## src/rtl/loopback_channel.sv

```systemverilog
// Purpose : baseband channel emulator; it loops Tx DAC samples back to the Rx ADC side and applies delay, rotation, gain, noise and DC.
// Latency : 3 + CH_DELAY cycles from DAC_* to ADC_* (S0 delay-line read, S1 rotate+gain, S2 noise+DC+saturate).
// Backpres: none. The channel accepts one sample per cycle, and ADC_vld simply follows the delayed DAC_vld.
//
// Ports:
//   clk_16M384, rst_16M384     single clock and synchronous active-high reset
//   DAC_I/DAC_Q/DAC_vld        Tx samples (signed, DW bits) and their valid strobe
//   CH_ROT                     phase rotation 0/90/180/270 degrees
//   CH_GAIN                    gain numerator over 4 (0..15)
//   CH_DELAY                   extra delay in samples (0..MAX_DELAY-1)
//   CH_NOISE_AMP               noise bits per rail (clamped to NOISE_W)
//   CH_DC                      signed DC offset added to both rails
//   CH_SEED                    LFSR seed loaded at reset (0 selects 16'hACE1)
//   SAT_CLR                    clears the sticky SAT_FLAG
//   ADC_I/ADC_Q/ADC_vld        Rx samples; both rails are 0 whenever ADC_vld is 0
//   SAT_FLAG                   sticky flag, set when any rail of a valid sample clips
module loopback_channel #(
    parameter int DW        = 12,
    parameter int MAX_DELAY = 16,
    parameter int NOISE_W   = 8
) (
    input  logic                         clk_16M384,
    input  logic                         rst_16M384,
    input  logic signed [DW-1:0]         DAC_I,
    input  logic signed [DW-1:0]         DAC_Q,
    input  logic                         DAC_vld,
    input  logic [1:0]                   CH_ROT,
    input  logic [3:0]                   CH_GAIN,
    input  logic [$clog2(MAX_DELAY)-1:0] CH_DELAY,
    input  logic [3:0]                   CH_NOISE_AMP,
    input  logic signed [DW-1:0]         CH_DC,
    input  logic [15:0]                  CH_SEED,
    input  logic                         SAT_CLR,
    output logic signed [DW-1:0]         ADC_I,
    output logic signed [DW-1:0]         ADC_Q,
    output logic                         ADC_vld,
    output logic                         SAT_FLAG
);

    localparam int AW = $clog2(MAX_DELAY);
    // Gain intermediate: DW+1 rotated value times a 4-bit gain fits in DW+6.
    localparam int GW = DW + 6;
    // Sum width: this adds headroom for the gained value, the noise and the DC term.
    localparam int SW = DW + 8;
    localparam logic [15:0]          DEF_SEED = 16'hACE1;
    localparam logic [3:0]           AMP_MAX  = 4'(NOISE_W);
    localparam logic signed [SW-1:0] SMAX     = {{(SW-DW+1){1'b0}}, {(DW-1){1'b1}}};
    localparam logic signed [SW-1:0] SMIN     = ~SMAX;

    typedef struct packed {
        logic                 vld;
        logic signed [DW-1:0] i;
        logic signed [DW-1:0] q;
    } smp_t;

    // Sign-extend to DW+1 so that negating the most negative code cannot wrap.
    function automatic logic signed [DW:0] sext1(input logic signed [DW-1:0] x);
        return {x[DW-1], x};
    endfunction

    // Centred noise: (slice & m) - (m >> 1).
    function automatic logic signed [NOISE_W+1:0] noise(input logic [NOISE_W-1:0] sl,
                                                        input logic [NOISE_W:0]   m);
        logic [NOISE_W:0] a;
        a = {1'b0, sl} & m;
        return $signed({1'b0, a}) - $signed({1'b0, m >> 1});
    endfunction

    // ---------------- state ----------------
    smp_t                  mem_q [MAX_DELAY];
    logic [AW-1:0]         wp_q, wp_d;
    smp_t                  s0_q, s0_d;
    logic                  s1_vld_q, s1_vld_d;
    logic signed [GW-1:0]  s1_i_q, s1_i_d;
    logic signed [GW-1:0]  s1_q_q, s1_q_d;
    logic signed [DW-1:0]  adc_i_q, adc_i_d;
    logic signed [DW-1:0]  adc_q_q, adc_q_d;
    logic                  adc_vld_q, adc_vld_d;
    logic                  sat_q, sat_d;
    logic [15:0]           lfsr_q, lfsr_d;

    // ---------------- S0: delay-line read ----------------
    smp_t          in_smp;
    smp_t          rd_smp;
    logic [AW-1:0] rd_idx;

    assign in_smp = {DAC_vld, DAC_I, DAC_Q};

    always_comb begin
        wp_d   = wp_q + 1'b1;
        rd_idx = wp_q - CH_DELAY;
        // The slot at wp is overwritten this cycle. Zero delay therefore means the
        // incoming sample itself, which keeps the minimum latency at 3.
        if (CH_DELAY == '0) begin
            rd_smp = in_smp;
        end else begin
            rd_smp = mem_q[rd_idx];
        end
        s0_d = rd_smp;
    end

    // ---------------- S1: rotate + gain ----------------
    logic signed [DW:0]   rot_i, rot_q;
    logic signed [GW-1:0] rot_i_x, rot_q_x, gain_x, prod_i, prod_q;

    always_comb begin
        case (CH_ROT)
            2'd0: begin
                rot_i = sext1(s0_q.i);
                rot_q = sext1(s0_q.q);
            end
            2'd1: begin
                rot_i = sext1(s0_q.q);
                rot_q = -sext1(s0_q.i);
            end
            2'd2: begin
                rot_i = -sext1(s0_q.i);
                rot_q = -sext1(s0_q.q);
            end
            default: begin
                rot_i = -sext1(s0_q.q);
                rot_q = sext1(s0_q.i);
            end
        endcase
        rot_i_x  = {{(GW-DW-1){rot_i[DW]}}, rot_i};
        rot_q_x  = {{(GW-DW-1){rot_q[DW]}}, rot_q};
        gain_x   = {{(GW-4){1'b0}}, CH_GAIN};
        prod_i   = rot_i_x * gain_x;
        prod_q   = rot_q_x * gain_x;
        // An arithmetic shift floors toward minus infinity.
        s1_i_d   = prod_i >>> 2;
        s1_q_d   = prod_q >>> 2;
        s1_vld_d = s0_q.vld;
    end

    // ---------------- S2: noise + DC + saturate ----------------
    logic [3:0]                amp_c;
    logic [NOISE_W:0]          mask;
    logic signed [NOISE_W+1:0] n_i, n_q;
    logic signed [SW-1:0]      sum_i, sum_q;
    logic                      hi_i, lo_i, hi_q, lo_q;

    always_comb begin
        amp_c = (CH_NOISE_AMP > AMP_MAX) ? AMP_MAX : CH_NOISE_AMP;
        mask  = ({{NOISE_W{1'b0}}, 1'b1} << amp_c) - {{NOISE_W{1'b0}}, 1'b1};
        n_i   = noise(lfsr_q[NOISE_W-1:0], mask);
        n_q   = noise(lfsr_q[15 -: NOISE_W], mask);

        sum_i = {{(SW-GW){s1_i_q[GW-1]}}, s1_i_q}
              + {{(SW-NOISE_W-2){n_i[NOISE_W+1]}}, n_i}
              + {{(SW-DW){CH_DC[DW-1]}}, CH_DC};
        sum_q = {{(SW-GW){s1_q_q[GW-1]}}, s1_q_q}
              + {{(SW-NOISE_W-2){n_q[NOISE_W+1]}}, n_q}
              + {{(SW-DW){CH_DC[DW-1]}}, CH_DC};

        hi_i = sum_i > SMAX;
        lo_i = sum_i < SMIN;
        hi_q = sum_q > SMAX;
        lo_q = sum_q < SMIN;

        adc_vld_d = s1_vld_q;
        adc_i_d   = '0;
        adc_q_d   = '0;
        sat_d     = sat_q;
        if (s1_vld_q) begin
            adc_i_d = hi_i ? SMAX[DW-1:0] : (lo_i ? SMIN[DW-1:0] : sum_i[DW-1:0]);
            adc_q_d = hi_q ? SMAX[DW-1:0] : (lo_q ? SMIN[DW-1:0] : sum_q[DW-1:0]);
        end
        // If a clip and SAT_CLR arrive together, the clip wins so the event is not lost.
        if (s1_vld_q && (hi_i || lo_i || hi_q || lo_q)) begin
            sat_d = 1'b1;
        end else if (SAT_CLR) begin
            sat_d = 1'b0;
        end

        // Fibonacci LFSR x^16+x^14+x^13+x^11+1, shifting right. It runs every cycle.
        lfsr_d = {lfsr_q[0] ^ lfsr_q[2] ^ lfsr_q[3] ^ lfsr_q[5], lfsr_q[15:1]};
    end

    // ---------------- registers ----------------
    always_ff @(posedge clk_16M384) begin
        if (rst_16M384) begin
            for (int k = 0; k < MAX_DELAY; k++) begin
                mem_q[k] <= '0;
            end
            wp_q      <= '0;
            s0_q      <= '0;
            s1_vld_q  <= 1'b0;
            s1_i_q    <= '0;
            s1_q_q    <= '0;
            adc_i_q   <= '0;
            adc_q_q   <= '0;
            adc_vld_q <= 1'b0;
            sat_q     <= 1'b0;
            lfsr_q    <= (CH_SEED == 16'd0) ? DEF_SEED : CH_SEED;
        end else begin
            mem_q[wp_q] <= in_smp;
            wp_q        <= wp_d;
            s0_q        <= s0_d;
            s1_vld_q    <= s1_vld_d;
            s1_i_q      <= s1_i_d;
            s1_q_q      <= s1_q_d;
            adc_i_q     <= adc_i_d;
            adc_q_q     <= adc_q_d;
            adc_vld_q   <= adc_vld_d;
            sat_q       <= sat_d;
            lfsr_q      <= lfsr_d;
        end
    end

    assign ADC_I    = adc_i_q;
    assign ADC_Q    = adc_q_q;
    assign ADC_vld  = adc_vld_q;
    assign SAT_FLAG = sat_q;

endmodule

```

## config.mk

```make
export PLATFORM = asap7
export DESIGN_NAME = loopback_channel
export DESIGN_NICKNAME = d
export VERILOG_FILES = /design/src/rtl/loopback_channel.sv
export SDC_FILE = /design/constraint.sdc
export NUM_CORES = 1
export LEC_CHECK = 0
export ABC_AREA = 1
export BUFFER_PORTS_ARGS = -buffer_cell BUFx2_ASAP7_75t_R
export CAP_MARGIN = 20
export CORE_MARGIN = 1.5
export CORE_UTILIZATION = 63
export CORNER = BC
export CTS_BUF_LIST = BUFx8_ASAP7_75t_R BUFx16f_ASAP7_75t_R
export DETAILED_ROUTE_END_ITERATION = 6
export PLACE_DENSITY = 0.85
export SYNTH_ARGS = -nofsm -noshare
export SYNTH_HDL_FRONTEND = slang
export SYNTH_SLANG_ARGS = --single-unit
```

## constraint.sdc

```tcl
# times in ps, capacitances in fF
create_clock -name clk_16M384 -period 610 [get_ports clk_16M384]
set_input_delay 30.5 -clock clk_16M384 [delete_from_list [all_inputs] [get_ports clk_16M384]]
set_output_delay 30.5 -clock clk_16M384 [all_outputs]
set_load 2 [all_outputs]
```

==> reports/metrics.cfg <==
[clock_tree]
clk_latency_ps = 83
cts_setup_buffers = 0
cts_root_buf = BUFx8
htreeDepth = 1
holdBufCountCts = 143
cts.sinks = 500
cts_tree = built
cts_resized = 0
cts_buffers = 26
cts.clk_slew.worst_paths_ps = 18
clock_path_buffers = 3

[run]
cap_violations = 0

[placed_design]
io_buffers = 95
hpwl_mm = 6.10
gp_congestion = 0.597

[detailed_routing]
drt-pass1-iter-count = 4
via_per_inst = 8.46
drt-wirelength-per-cell_um = 2.63
drc = 0
route.m4.wl_mm = 1.34
routed-wl-m3_mm = 5.36
drtIter0Drc = 1053
vias = 31300
wl_mm = 9.75
wl_m2_mm = 2.74
ant_nets = 0

[critical_path]
crit_cells = 21
critical-path-max-stage-delay_ps = 66
worst-r2r-setup-slack_ps = 62
cp_common_cell = XOR2x2
worst-path-max-fanout = 5
r2r_cells = 21
r2r-end = s1_i_q[12]
critPathKind = flip-flop to flip-flop
critical_path.startpoint = s0_q[0]
cp.required_ps = 682
r2r-start = s0_q[0]
cp-start-kind = flip-flop
critical_path.top_delay_family = simple AND/OR/NAND/NOR gates
crit_slowest_cell = FAx1
worstPathCellList = NAND3x1 > NOR3x1 > NAND3x1 > NOR2x1 > XOR2x2 > NAND2x1 > AND3x1 > OR2x2 > XOR2x2 > FAx1 > INVx1 > FAx1 > XOR2x2 > NAND2x1 > OAI21x1 > AO21x1 > INVx1 > XOR2x2 > NOR2x1 > OAI21x1 > AOI21x1
critPathArrivalTime_ps = 620
end_kind = flip-flop
path_buf_inv = 2

[timing]
finalSetupViolCount = 0
fin_tns_setup_ps = 0
clock.fmax_mhz = 1820
finalCritPeriodShare_pct = 89.9
grt_setup_unrepaired = false
clock_skew_ps = 11.5
maxSlewViolCount = 0
layout_min_cycle_time_ps = 548
worstMarginPinSlew_ps = 317
max_slew_margin_pct = 0.869
hold_viol = 0

[min_path]
hp-class = primary input to flip-flop
min_path_cells = 5
hold_start = DAC_I[5]
min_to = s0_q[17]

[global_route]
grt_pass1_vias = 28600
grt_pass1_wl_mm = 14.9
grt_start_max_net_pins = 144
grt_overflow = 0
grt_use_total_pct = 14.1

[power]
finalPower_mw = 4.57
p_leak_nw = 270
ir_drop_v = 0.00536
power.density_mw_per_mm2 = 10600

[floorplanning]
ioPinCount = 96
dieArea_um2 = 812
die_w_um = 28.5
core-area_um2 = 639
start_util_pct = 64.1
die_y_um = 28.5
rows = 93

[final_layout]
fillers = 2971
antenna_cells = 0
area_growth_pct = 5.28
post-route-util_pct = 67.5
drive_above_1_share_pct = 21.2
fin_nets = 3601

[synth]
syn_avg_cell_area_um2 = 0.120
ys_seq_elements = 500
netlist.area_leader.share_pct = 35.6
yosysWarnings = 1
netlist_top_cells_area = DFFHQNx1, AO32x1, AO21x1, INVx1, BUFx2
synth_cell_types = 40
netlist_instances = 3406
yosysSeqAreaShare_pct = 35.6
synth.net_count = 3556
synth.cell_area_um2 = 410
yosys.area.top_type = DFFHQNx1

[status]
run_status = finished clean

-- Yosys cell counts --
cell,instances
INVx1,655
AO21x1,515
DFFHQNx1,500
AO32x1,403
BUFx2,258
NOR2x1,155
NAND2x1,144
AND2x2,139
OA21x2,99
XOR2x2,94
FAx1,80
AND3x1,76
AOI21x1,62
OAI21x1,42
XNOR2x2,32
OAI22x1,27
AOI22x1,20
NAND3x1,16
AO221x1,12
AO22x1,10
OR2x2,10
MAJx2,7
OR4x1,7
NOR3x1,5
BUFx3,4
INVx2,4
OR5x1,4
AOI221x1,3
NAND2x2,3
OA211x2,3
AND4x1,2
AND4x2,2
AO21x2,2
AOI211x1,2
BUFx6f,2
NOR2x2,2
OR3x1,2
AND2x4,1
OA22x2,1
XOR2x1,1
-- cells in the final DEF (no fill, tap or decap), types with 3 or more instances in the layout --
cell / instances
XNOR2x2: 32
INVx1: 654
OA211x2: 3
AO32x1: 403
OR4x1: 7
BUFx8: 5
BUFx6f: 13
BUFx3: 23
AO21x1: 515
OA21x2: 99
FAx1: 80
INVx2: 12
AND3x2: 4
NAND2x2: 3
AND3x1: 72
NOR3x1: 5
NAND3x1: 16
MAJx2: 7
DFFHQNx1: 500
XOR2x2: 94
OR5x1: 4
NOR2x1: 152
BUFx2: 238
OAI21x1: 42
AND2x2: 139
AO221x1: 12
INVx3: 3
OR2x2: 10
AO22x1: 10
BUFx10: 6
NOR2x2: 5
AOI21x1: 62
AOI221x1: 3
NAND2x1: 144
OAI22x1: 27
AOI22x1: 20
BUFx16f: 25
-- worst register-to-register path, stage delays in order, from the launching register on --
cell and delay [ps]:
DFFHQNx1 53, NAND3x1 32, NOR3x1 22, NAND3x1 30
NOR2x1 19, XOR2x2 25, NAND2x1 8, AND3x1 31
OR2x2 22, XOR2x2 28, FAx1 34, INVx1 16
FAx1 67, XOR2x2 40, NAND2x1 8, OAI21x1 12
AO21x1 19, INVx1 13, XOR2x2 30, NOR2x1 11
OAI21x1 11, AOI21x1 9
-- report_power, final --
| part | switching (mW) | internal, mW |
|---|---|---|
| clock network | 0.467 | 0.440 |
| registers | 0.0471 | 1.35 |
| logic | 1.21 | 1.05 |
-- flip-flops by register name, summed over array words and instances (netlist names) --
register,count
ADC_I,12
ADC_Q,12
ADC_vld,1
SAT_FLAG,1
adc_vld_d,1
lfsr_q,16
mem_q,400
s0_q,24
s1_i_q,14
s1_q_q,14
s1_vld_d,1
wp_q,4
-- kinds of logic (layout without fill, tap and decap cells) --
kind of cell,Yosys count,count (layout),synth area share [%]
simple gates,568,568,12.7
flops,500,500,35.6
xor+xnor,127,127,4.98
buf+inv,923,988,11.8
fa+ha+maj,87,87,4.21
compound gates,1201,1201,30.7
-- metal layers --
| metal | vias up | part of all wire [%] | GRT usage, % |
|---|---|---|---|
| M7 | - | 0 | 0 |
| M6 | 0 | 0.010 | 0 |
| M5 | 6 | 3.2 | 2.71 |
| M4 | 313 | 14 | 2.28 |
| M3 | 2868 | 55 | 33.3 |
| M2 | 16700 | 28 | 29.3 |
| M1 | 11500 | - | - |
-- cell type report --
cell class              instances  area (um2)  area share (%)
inverters                     659        28.9            6.71
clock buffers                  30        8.89            2.06
repair buffers                281        22.7            5.27
clock inverters                18        2.39           0.555
well taps                     233        6.79            1.58
multi-input cells            1983         216            50.0
flip-flops and latches        500         146            33.8
-- worst max-delay path by stage --
stage	endpoint	slack, ps
6_report	s1_i_q[12]	62
5_1_grt	s1_i_q[12]	37
4_1_cts	s1_i_q[12]	61
3_5_place_dp	ADC_I[3]	38
3_3_place_gp	ADC_I[1]	51
2_1_floorplan	ADC_I[10]	89
-- per-stage QoR --
| stage | cells | setup slack, ps | instance area (um2) | hold slack [ps] |
|---|---|---|---|---|
| 3_5_place_dp | 3513 | 38.2 | 409 | 40.2 |
| 3_3_place_gp | 3500 | 51.5 | 407 | 39.8 |
| 2_1_floorplan | 3406 | 89.3 | 410 | 32.8 |
| 5_1_grt | 3704 | 36.5 | 431 | 1.32 |
| 6_report | 3704 | 61.7 | 431 | 3.81 |
| 4_1_cts | 3704 | 61.2 | 431 | 0.473 |
Note: power is estimated with default switching activity, not from simulation.
